<file path="src/rtl/ddr_cmd_scheduler.sv">
// DDR command scheduler: arbitrates button write/read requests and periodic refresh
// into one-hot command levels. Define DDR_SCHED_DEBOUNCE_EN to enable button debouncing.
module ddr_cmd_scheduler #(
  parameter int REFI_CYCLES  = 6400000,
  parameter int DEB_CYCLES   = 1000000,
  parameter int MAX_POSTPONE = 8
) (
  input  logic       CLK,
  input  logic       RST,
  input  logic       btn_write,
  input  logic       btn_read,
  input  logic       ctrl_idle,
  output logic       WRITE,
  output logic       READ,
  output logic       REF,
  output logic [3:0] pend_ref,
  output logic       ref_overflow
);

  typedef enum logic [1:0] {S_IDLE, S_ISSUE, S_BUSY} state_e;
  typedef enum logic [1:0] {C_WR, C_RD, C_REF} cmd_e;

  localparam int RW = (REFI_CYCLES > 2) ? $clog2(REFI_CYCLES) : 1;
  localparam logic [RW-1:0] REFI_LAST = RW'(REFI_CYCLES - 1);
  localparam logic [3:0] MAXP = 4'(MAX_POSTPONE);

  if (MAX_POSTPONE < 1 || MAX_POSTPONE > 15 || DEB_CYCLES < 1 || REFI_CYCLES < 2) begin : g_bad_param
    $error("ddr_cmd_scheduler: parameter out of range");
  end

  // Bit 0 is the write button, bit 1 the read button throughout the front end.
  logic [1:0] btn_raw, sync1_q, sync2_q, lvl, lvl_prev_q, rise;
  assign btn_raw = {btn_read, btn_write};

  // NOTE: sequential state uses non-blocking (<=) so every flop samples pre-edge values.
  always_ff @(posedge CLK) begin
    if (RST) begin
      sync1_q    <= '0;
      sync2_q    <= '0;
      lvl_prev_q <= '0;
    end else begin
      sync1_q    <= btn_raw;
      sync2_q    <= sync1_q;
      lvl_prev_q <= lvl;
    end
  end

`ifdef DDR_SCHED_DEBOUNCE_EN
  localparam int DW = $clog2(DEB_CYCLES + 1);
  logic [DW-1:0] deb_cnt_q [2];
  logic [1:0]    deb_lvl_q;

  // NOTE: the counter array is only two registers, so it is reset like any other flop.
  always_ff @(posedge CLK) begin
    if (RST) begin
      deb_lvl_q <= '0;
      for (int i = 0; i < 2; i++) deb_cnt_q[i] <= '0;
    end else begin
      for (int i = 0; i < 2; i++) begin
        if (sync2_q[i] == deb_lvl_q[i]) begin
          deb_cnt_q[i] <= '0;
        end else if (deb_cnt_q[i] == DW'(DEB_CYCLES - 1)) begin
          deb_lvl_q[i] <= sync2_q[i];
          deb_cnt_q[i] <= '0;
        end else begin
          deb_cnt_q[i] <= deb_cnt_q[i] + DW'(1);
        end
      end
    end
  end
  assign lvl = deb_lvl_q;
`else
  assign lvl = sync2_q;
`endif

  assign rise = lvl & ~lvl_prev_q;

  state_e        state_q;
  cmd_e          sel_q, sel_d;
  logic [RW-1:0] refi_cnt_q;
  logic          wr_pend_q, rd_pend_q;
  logic          write_q, read_q, ref_q;
  logic [3:0]    pend_ref_q, pend_ref_d;
  logic          ref_overflow_q, ref_overflow_d;
  logic          tick, cmd_on, any_req, leave, ref_take;

  assign tick     = (refi_cnt_q == REFI_LAST);
  assign cmd_on   = write_q | read_q | ref_q;
  assign any_req  = wr_pend_q | rd_pend_q | (pend_ref_q != 4'd0);
  assign leave    = (state_q == S_ISSUE) && cmd_on && !ctrl_idle;
  assign ref_take = leave && (sel_q == C_REF);

  // NOTE: every path below assigns sel_d, so no latch is inferred.
  always_comb begin
    if (pend_ref_q == MAXP) sel_d = C_REF;
    else if (wr_pend_q)     sel_d = C_WR;
    else if (rd_pend_q)     sel_d = C_RD;
    else                    sel_d = C_REF;
  end

  // A tick and a refresh consumption in the same cycle cancel out.
  always_comb begin
    pend_ref_d     = pend_ref_q;
    ref_overflow_d = ref_overflow_q;
    if (tick && !ref_take) begin
      if (pend_ref_q == MAXP) ref_overflow_d = 1'b1;
      else                    pend_ref_d     = pend_ref_q + 4'd1;
    end else if (ref_take && !tick) begin
      pend_ref_d = pend_ref_q - 4'd1;
    end
  end

  always_ff @(posedge CLK) begin
    if (RST) begin
      state_q        <= S_IDLE;
      sel_q          <= C_WR;
      refi_cnt_q     <= '0;
      wr_pend_q      <= 1'b0;
      rd_pend_q      <= 1'b0;
      write_q        <= 1'b0;
      read_q         <= 1'b0;
      ref_q          <= 1'b0;
      pend_ref_q     <= '0;
      ref_overflow_q <= 1'b0;
    end else begin
      refi_cnt_q     <= tick ? '0 : refi_cnt_q + RW'(1);
      pend_ref_q     <= pend_ref_d;
      ref_overflow_q <= ref_overflow_d;

      if (leave && sel_q == C_WR) wr_pend_q <= 1'b0;
      else if (rise[0])           wr_pend_q <= 1'b1;
      if (leave && sel_q == C_RD) rd_pend_q <= 1'b0;
      else if (rise[1])           rd_pend_q <= 1'b1;

      // The selection is latched in IDLE; ISSUE raises it one cycle later.
      case (state_q)
        S_IDLE: begin
          if (ctrl_idle && any_req) begin
            sel_q   <= sel_d;
            state_q <= S_ISSUE;
          end
        end
        S_ISSUE: begin
          if (!cmd_on) begin
            write_q <= (sel_q == C_WR);
            read_q  <= (sel_q == C_RD);
            ref_q   <= (sel_q == C_REF);
          end else if (!ctrl_idle) begin
            write_q <= 1'b0;
            read_q  <= 1'b0;
            ref_q   <= 1'b0;
            state_q <= S_BUSY;
          end
        end
        S_BUSY: begin
          if (ctrl_idle) state_q <= S_IDLE;
        end
        default: state_q <= S_IDLE;
      endcase
    end
  end

  assign WRITE        = write_q;
  assign READ         = read_q;
  assign REF          = ref_q;
  assign pend_ref     = pend_ref_q;
  assign ref_overflow = ref_overflow_q;

endmodule
</file>
<file path="config.mk">
export PLATFORM = ihp-sg13g2
export DESIGN_NAME = ddr_cmd_scheduler
export DESIGN_NICKNAME = d
export VERILOG_FILES = /design/src/rtl/ddr_cmd_scheduler.sv
export SDC_FILE = /design/constraint.sdc
export NUM_CORES = 1
export LEC_CHECK = 0
export BUFFER_PORTS_ARGS = -buffer_cell sg13g2_buf_1
export CELL_PAD_IN_SITES_DETAIL_PLACEMENT = 1
export CELL_PAD_IN_SITES_GLOBAL_PLACEMENT = 1
export CORE_MARGIN = 20
export CORE_UTILIZATION = 49
export CTS_CLUSTER_DIAMETER = 40
export CTS_CLUSTER_SIZE = 8
export DETAILED_ROUTE_END_ITERATION = 10
export PLACE_DENSITY = 0.81
export SLEW_MARGIN = 20
export SYNTH_ARGS = -nofsm -noshare
export SYNTH_HDL_FRONTEND = slang
export SYNTH_SLANG_ARGS = --single-unit
</file>
<file path="constraint.sdc">
create_clock -name CLK -period 1.48 [get_ports CLK]
set_clock_uncertainty 0.05 [all_clocks]
set_input_delay 0.074 -clock CLK [delete_from_list [all_inputs] [get_ports CLK]]
set_output_delay 0.074 -clock CLK [all_outputs]
set_load 0.01 [all_outputs]
</file>
==> results_dict.tcl, run 1 <==
set metrics [dict create \
    nWellTaps 0 \
    drv_fanout 0 \
    yosys_most_used_dff "dfrbpq_1" \
    routed-wl-metal4_um 121 \
    layout-drive-gt1-share 0.0479 \
    drtPass1Iterations 4 \
    worst_slew_pin_slew_ps 304 \
    critical_path.endpoint "refi_cnt_q[1]" \
    ant_nets 0 \
    drc_errors 0 \
    use_metal2 0.133 \
    dp_hpwl_mm 4.38 \
    synth_cell_types 27 \
    fp.dieW_um 129 \
    grt.busiest_layer "Metal2" \
    wl_metal3_mm 2.67 \
    setup.worst_path.start "refi_cnt_q[7]" \
    grt_pass1_wl_mm 9.76 \
    r2r_start "refi_cnt_q[7]" \
    core_area_mm2 0.00734 \
    syn_to_final_growth_pct 15.5 \
    num-fill-cells 494 \
    grt_overflow 0 \
    grt_pass1_vias 1657 \
    ctsLongestPathBuffers 2 \
    cp.arrival_ps 1380 \
    maxCapViolCount 0 \
    io_buffers 12 \
    metal2_length_mm 3.01 \
    slew_headroom 0.879 \
    hold_viol_final 0 \
    clk_pin_slew_ps 50 \
    die_area_mm2 0.0165 \
    routed_wirelength_mm 5.80 \
    ioPinCount 13 \
    final_util 0.605 \
    cts_tree "done" \
    antenna_cells 0 \
    tns_ps 0 \
    nets 294 \
    cts_num_sinks 43 \
    r2r_end "refi_cnt_q[1]" \
    irDropWorstVdd_mv 4.97 \
    insertion_delay_ps 230 \
    critPathRequiredTime_ps 1540 \
    place_worst_setup_slack_ps 100 \
    syn_inst 214 \
    fin_ws_ps 163 \
    globalRoutemetal3Util 0.0862 \
    drv_slew 0 \
    grt_setup_unrepaired "no" \
    synth.ff_latch_count 43 \
    cts_root_buffer "buf_4" \
    worstPathMaxFanout 8 \
    synth.avg_cell_area_um2 18.0 \
    drtIter0Drc 64 \
    grtUsagemetal4 0 \
    path_class "reg2reg" \
    status "finished, final reports clean" \
    routed_via_density 5.32 \
    r2r_slack_ps 160 \
    reg2reg_depth 6 \
    power_leakage_nw 169 \
    hp-class "in2reg" \
    p_per_area_mw_per_mm2 491 \
    gp_congestion 0.471 \
    power_mw 2.18 \
    rows 22 \
    grtUsageTotal 0.0535 \
    die_h_um 129 \
    cp-end-kind "register" \
    initial_core_util 0.524 \
    fmax_ghz 0.759 \
    vias 1553 \
    cts_max_level 3 \
    routedWlPerCell_um 19.9 \
    syn-cell-area_mm2 0.00385 \
    cp-start-kind "register" \
    ys_warn_count 1 \
    ys_seq_area_frac 0.547 \
    grt_antenna_before_repair 0 \
    grt_max_degree 9 \
    period_minus_slack_ps 1320 \
    fin_crit_sh 0.890 \
    cts_buffers 9 \
    setup_viol 0 \
]
[cells in the mapped netlist, types with 2 or more instances]
master     n  area share
xor2_1    17       0.064
xnor2_1    5       0.019
nand4_1    9       0.025
dfrbpq_1  43        0.55
a21oi_1    7       0.016
and3_1     2      0.0066
buf_8      3       0.018
nand2_1   16       0.030
nor4_1     2      0.0057
buf_1      5      0.0094
nor2_1    33       0.062
mux2_1     9       0.042
and4_1     2      0.0075
a221oi_1   2      0.0075
o21ai_1    5       0.012
nand3_1   11       0.026
inv_1      6      0.0085
nor2b_1   12       0.028
nor3_1    12       0.028
nand2b_1   6       0.014
[routing by layer]
layer | share of wire | up-vias
Metal4 | 0.021 | 2
Metal3 | 0.46 | 23
Metal2 | 0.52 | 663
Metal5 | 0.00017 | -
Metal1 | - | 865
[power by group]
group | switching, mW | internal, mW
combinational | 0.0480 | 0.0278
clock | 0.267 | 0.234
sequential | 0.0114 | 1.59
[cells by family after synthesis]
kind of cell,share of synthesized area
compound gates,0.0358
simple gates,0.254
other cells,0.00189
mux,0.0424
xor+xnor,0.0829
buf+inv,0.0363
flops,0.547
[metrics by stage]
stage / hold slack, ps / cell area [µm²] / std cells
finish: 73.8 / 4450 / 292
global route: 72.4 / 4450 / 292
CTS: 70.8 / 4440 / 291
detailed placement: 180 / 4250 / 275
global placement: 171 / 4250 / 275
floorplan: 114 / 4150 / 256
[worst min-delay path by stage]
stage | startpoint | endpoint | slack [ps] | cells past startpoint
floorplan | btn_write | sync1_q[0] | 110 | 1
global placement | btn_read | sync1_q[1] | 170 | 2
detailed placement | btn_write | sync1_q[0] | 180 | 2
CTS | RST | pend_ref[2] | 70 | 3
global route | RST | pend_ref[2] | 70 | 3
finish | RST | pend_ref[2] | 70 | 3
[cell type report]
type	instances	area (µm²)	share of cell area
clock inverter	5	27.2	0.00612
sequential	43	2110	0.474
inverter	6	32.7	0.00735
tie	43	312	0.0702
multi-input combinational	156	1600	0.359
clock buffer	9	131	0.0294
timing repair buffer	30	240	0.0539
[flip-flops by register name, indices dropped and copies added, names as in the netlist, 2 cells and up]
name,count
lvl,2
sel_q,2
pend_ref,4
sync1_q,2
refi_cnt_q,23
lvl_prev_q,2
state_q,2
[cells in the final DEF (no fill, tap or decap), types with 6 or more instances in the layout]
cell	synthesis	routed
buf_1	5	26
tiehi	1	43
nand2b_1	6	6
nand4_1	9	9
nor2b_1	12	12
nand2_1	16	16
nor2_1	33	33
nand3_1	11	11
inv_1	6	11
buf_4	0	9
nor3_1	12	12
a21oi_1	7	7
xor2_1	17	17
dfrbpq_1	43	43
mux2_1	9	9
[what timing repair did]
| action | CTS | global route |
|---|---|---|
| resized for setup | 0 | 0 |
| hold endpoints to repair | 2 | 0 |
| setup endpoints to repair | 0 | 3 |
| hold buffers | 2 | 0 |
| setup buffers | 0 | 1 |
[critical path, stage by stage (launching register included)]
cell	delay, ps
dfrbpq_1	240
nand4_1	170
nor3_2	130
and4_1	260
or2_2	170
buf_2	130
nor2_1	50
Note: power is estimated with default switching activity, not from simulation.
==> run 2: changes to the inputs <==
--- a/config.mk
+++ b/config.mk
@@ -5,15 +5,15 @@
 export SDC_FILE = /design/constraint.sdc
 export NUM_CORES = 1
 export LEC_CHECK = 0
-export BUFFER_PORTS_ARGS = -buffer_cell sg13g2_buf_1
 export CELL_PAD_IN_SITES_DETAIL_PLACEMENT = 1
 export CELL_PAD_IN_SITES_GLOBAL_PLACEMENT = 1
 export CORE_MARGIN = 20
-export CORE_UTILIZATION = 49
+export CORE_UTILIZATION = 50
 export CTS_CLUSTER_DIAMETER = 40
 export CTS_CLUSTER_SIZE = 8
 export DETAILED_ROUTE_END_ITERATION = 10
-export PLACE_DENSITY = 0.81
+export DONT_BUFFER_PORTS = 1
+export PLACE_DENSITY = 0.8
 export SLEW_MARGIN = 20
 export SYNTH_ARGS = -nofsm -noshare
 export SYNTH_HDL_FRONTEND = slang
==> results_dict.tcl, run 2 (same netlist as run 1, synthesis figures left out) <==
set metrics [dict create \
    ant_nets 0 \
    grtUsageTotal 0.0509 \
    drc_errors 0 \
    irDropWorstVdd_mv 3.05 \
    fmax_ghz 0.743 \
    path_class "reg2reg" \
    largest_register "refi_cnt_q" \
    cp-end-kind "register" \
    worst_slew_pin_slew_ps 297 \
    maxCapViolCount 0 \
    final_util 0.605 \
    nets 282 \
    nWellTaps 0 \
    core_area_mm2 0.00726 \
    hold_depth 4 \
    dpl.cell_count 256 \
    grt_setup_unrepaired "no" \
    cp.arrival_ps 1410 \
    die_area_mm2 0.0163 \
    drtIter0Drc 34 \
    cts_max_level 3 \
    metal2_length_mm 3.14 \
    drv_slew 0 \
    grt_overflow 0 \
    hold_end "ref_overflow" \
    fin_crit_sh 0.909 \
    routed-wl-metal4_um 73 \
    stdcell_area_mm2 0.00440 \
    insertion_delay_ps 230 \
    syn_to_final_growth_pct 14.2 \
    routedWlPerCell_um 20.0 \
    grt_antenna_before_repair 0 \
    gp_congestion 0.471 \
    place_area_mm2 0.00412 \
    final_cell_mix "dfrbpq_1 (43), tiehi (43), nor2_1 (33)" \
    status "finished, final reports clean" \
    routed_wirelength_mm 5.61 \
    hp-class "in2reg" \
    die_h_um 128 \
    tns_ps 0 \
    ctsLongestPathBuffers 2 \
    routed_via_density 5.41 \
    antenna_cells 0 \
    cts_buffers 9 \
    rows 22 \
    wl_metal3_mm 2.40 \
    grt_pass1_wl_mm 9.32 \
    hp-start "ctrl_idle" \
    layout-drive-gt1-share 0.0464 \
    cts_root_buffer "buf_4" \
    r2r_start "READ" \
    p_per_area_mw_per_mm2 493 \
    fp.dieW_um 128 \
    hold_viol_final 0 \
    io_buffers 0 \
    slew_headroom 0.882 \
    dp_hpwl_mm 3.99 \
    cp-start-kind "register" \
    power_leakage_nw 168 \
    setup_viol 0 \
    clk_pin_slew_ps 50 \
    cts_tree "done" \
    fin_cells 280 \
    grt_pass1_vias 1569 \
    r2r_end "pend_ref[3]" \
    largest_reg_flops 23 \
    drtPass1Iterations 4 \
    worstPathMaxFanout 6 \
    cts_num_sinks 43 \
    whs_ps 98.9 \
    num-fill-cells 484 \
    grt_max_degree 31 \
    drv_fanout 0 \
    period_minus_slack_ps 1350 \
    initial_core_util 0.530 \
    critPathRequiredTime_ps 1540 \
    r2r_slack_ps 130 \
    ioPinCount 13 \
    reg2reg_depth 5 \
    vias 1514 \
]
[run 2: timing repair]
item | 4_1_cts | 5_1_grt
endpoints found under the setup margin | 0 | 0
hold buffers | 5 | 0
setup buffers | 0 | 0
resized for setup | 0 | 0
hold endpoints to repair | 26 | 0
[run 2: metrics by stage]
stage,setup WS (ps),power [mW]
4_1_cts,103,2.19
5_1_grt,19.6,2.25
3_5_place_dp,118,1.68
2_1_floorplan,121,1.68
6_report,134,2.17
3_3_place_gp,127,1.68
[run 2: layout make-up]
cell class / instances / area, µm² / area share
flip-flops and latches: 43 / 2110 / 0.479
multi-input cells: 156 / 1600 / 0.363
tie cells: 43 / 312 / 0.0710
repair buffers: 18 / 192 / 0.0437
clock buffers: 9 / 131 / 0.0297
inverters: 6 / 32.7 / 0.00743
clock inverters: 5 / 27.2 / 0.00619
[run 2: worst max path at each step]
stage | from | to | slack, ps | cells past startpoint
detailed placement | READ | pend_ref[3] | 120 | 5
global placement | READ | pend_ref[3] | 130 | 5
CTS | READ | pend_ref[3] | 100 | 5
floorplan | refi_cnt_q[0] | pend_ref[3] | 120 | 6
global route | READ | pend_ref[3] | 20 | 5
finish | READ | pend_ref[3] | 130 | 5
[run 2: power by group]
| part | internal (mW) | switching [mW] |
|---|---|---|
| clock | 0.233 | 0.251 |
| combinational | 0.0306 | 0.0465 |
| sequential | 1.59 | 0.0123 |
[run 2: routing by layer]
layer   part of all wire  vias to the layer above  GRT usage
Metal5                 0                        -          0
Metal4             0.013                        0          0
Metal3              0.43                       12     0.0760
Metal2              0.56                      659      0.135
Metal1                 -                      843          -
[run 2: worst max-delay path, cell delays in order (launching register included)]
cell,delay [ps]
dfrbpq_1,230
nor3_1,280
or4_1,250
nand4_1,130
mux2_1,150
mux2_1,140
==> run 3: changes to the inputs <==
--- a/config.mk
+++ b/config.mk
@@ -5,15 +5,16 @@
 export SDC_FILE = /design/constraint.sdc
 export NUM_CORES = 1
 export LEC_CHECK = 0
+export ABC_AREA = 1
 export CELL_PAD_IN_SITES_DETAIL_PLACEMENT = 1
 export CELL_PAD_IN_SITES_GLOBAL_PLACEMENT = 1
 export CORE_MARGIN = 20
-export CORE_UTILIZATION = 50
+export CORE_UTILIZATION = 49
 export CTS_CLUSTER_DIAMETER = 40
 export CTS_CLUSTER_SIZE = 8
 export DETAILED_ROUTE_END_ITERATION = 10
 export DONT_BUFFER_PORTS = 1
-export PLACE_DENSITY = 0.8
+export PLACE_DENSITY = 0.81
 export SLEW_MARGIN = 20
 export SYNTH_ARGS = -nofsm -noshare
 export SYNTH_HDL_FRONTEND = slang
==> results_dict.tcl, run 3 <==
set metrics [dict create \
    status "complete, but fails checks" \
    violations "negative setup slack" \
    slew_headroom 0.893 \
    largest_reg_flops 23 \
    grt_pass1_vias 1915 \
    yosys_most_used_dff "dfrbpq_1" \
    drtIter0Drc 82 \
    fin_crit_sh 1.14 \
    hold_viol_final 0 \
    rows 22 \
    setup_viol 9 \
    dp_hpwl_mm 4.62 \
    tns_ps -894 \
    insertion_delay_ps 230 \
    drtPass1Iterations 4 \
    routed_wirelength_mm 7.83 \
    stdcell_area_mm2 0.00495 \
    drc_errors 0 \
    hp-class "reg2reg" \
    fmax_ghz 0.593 \
    grt_antenna_before_repair 0 \
    cp-start-kind "register" \
    vias 1887 \
    crit_slowest_cell "dfrbpq_1" \
    synth_top_area_cell "dfrbpq_1" \
    ioPinCount 13 \
    ys_warn_count 1 \
    maxCapViolCount 0 \
    cp_top_family "simple AND/OR/NAND/NOR gates" \
    cts_num_sinks 43 \
    cts_max_level 3 \
    antenna_cells 0 \
    synth_cell_types 20 \
    fp.dieW_um 128 \
    ctsLongestPathBuffers 2 \
    yosysMostFrequentCell "dfrbpq_1" \
    crit_chain "buf_2 -> inv_2 -> nor3_2 -> nand3_1 -> nor3_2 -> nand3_1 -> nor3_2 -> nand3_1 -> nor3_2 -> nand3_1 -> nand2_1 -> a21oi_2" \
    cts_root_buffer "buf_4" \
    synth_top_area_share 0.560 \
    slowest_delay_ps 190 \
    cts_buffers 9 \
    grt_max_degree 22 \
    final_cell_mix "buf_1 (45), tiehi (43), dfrbpq_1 (41)" \
    path_class "reg2reg" \
    layout-drive-gt1-share 0.172 \
    die_area_mm2 0.0163 \
    cp_num_buf_inv 2 \
    place_worst_setup_slack_ps -153 \
    syn-cell-area_mm2 0.00376 \
    synth.avg_cell_area_um2 15.6 \
    grt_setup_unrepaired "yes" \
    grt_overflow 0 \
    cp-end-kind "register" \
    largest_register "refi_cnt_q" \
    p_per_area_mw_per_mm2 450 \
    io_buffers 0 \
    worst_slew_pin_slew_ps 267 \
    ys_seq_area_frac 0.560 \
    irDropWorstVdd_mv 4.02 \
    grtUsageTotal 0.0614 \
    synth.ff_latch_count 43 \
    die_h_um 128 \
    place_area_mm2 0.00426 \
    period_minus_slack_ps 1690 \
    core_area_mm2 0.00726 \
    ant_nets 0 \
    layout_commonest_cell "buf_1" \
    cp.arrival_ps 1750 \
    nets 355 \
    drv_slew 0 \
    cts_tree "done" \
    initial_core_util 0.518 \
    grt_pass1_wl_mm 11.2 \
    gp_congestion 0.485 \
    fin_ws_ps -206 \
    nWellTaps 0 \
    power_mw 2.23 \
    syn_inst 241 \
    clk_pin_slew_ps 50 \
    critPathRequiredTime_ps 1550 \
    routedWlPerCell_um 22.1 \
    syn_to_final_growth_pct 31.6 \
    routed_via_density 5.32 \
    power_leakage_nw 122 \
    yosys-top-cells-count "dfrbpq_1 (43), inv_1 (41), nor2_1 (36), nor3_1 (36)" \
    drv_fanout 0 \
    worstPathMaxFanout 4 \
    ys_top_cells_by_area "dfrbpq_1 (56%), nor3_1 (8.7%), nor2_1 (6.9%)" \
]
[run 3: worst paths after layout]
check	cells past startpoint	to	slack [ps]	from
worst max-delay path	12	refi_cnt_q[22]	-210	refi_cnt_q[2]
worst min-delay path	1	lvl[1]	210	sync1_q[1]
worst max register to register	12	refi_cnt_q[22]	-210	refi_cnt_q[2]
worst min register to register	1	lvl[1]	210	sync1_q[1]
[run 3: power breakdown]
group | switching (mW) | internal, mW | total (mW)
Combinational | 0.0556 | 0.0347 | 0.0904
Clock | 0.282 | 0.249 | 0.531
Sequential | 0.0102 | 1.59 | 1.61
[run 3: cell families (layout without fill, tap and decap cells)]
family	Yosys count	count (layout)	synth area share
AOI/OAI and AO/OA	23	23	0.0564
xor gates and xnor gates	2	2	0.00771
buffers and inverters	45	117	0.0670
DFF	43	43	0.560
other	1	43	0.00193
and+or+nand+nor	127	127	0.307
[run 3: what timing repair did]
action	4_1_cts	5_1_grt
gates resized for setup	10	35
setup endpoints to repair	16	21
pin swaps	8	17
setup buffers	10	18
hold buffers	4	0
hold endpoints to repair	23	0
[run 3: area by class of cell]
class                           count  area [µm²]
Multi-Input combinational cell    152        1520
Clock buffer                       11         145
Sequential cell                    43        2110
Inverter                           41         249
Clock inverter                      5        27.2
Timing Repair Buffer               60         588
Tie cell                           43         312
Fill cell                         503        2310
[run 3: routing by layer]
metal | wire, µm | vias to the layer above | track usage
Metal3 | 3040 | 19 | 0.0960
Metal4 | 112 | 2 | 0
Metal5 | 1 | - | 0
Metal2 | 4680 | 857 | 0.157
Metal1 | - | 1009 | -
[run 3: metrics by stage]
step	hold slack, ps	instances	utilization
floorplan	114	283	-
global placement	91.2	307	0.587
detailed placement	89.5	307	0.587
CTS	216	335	0.633
global route	229	355	0.682
finish	213	355	0.682
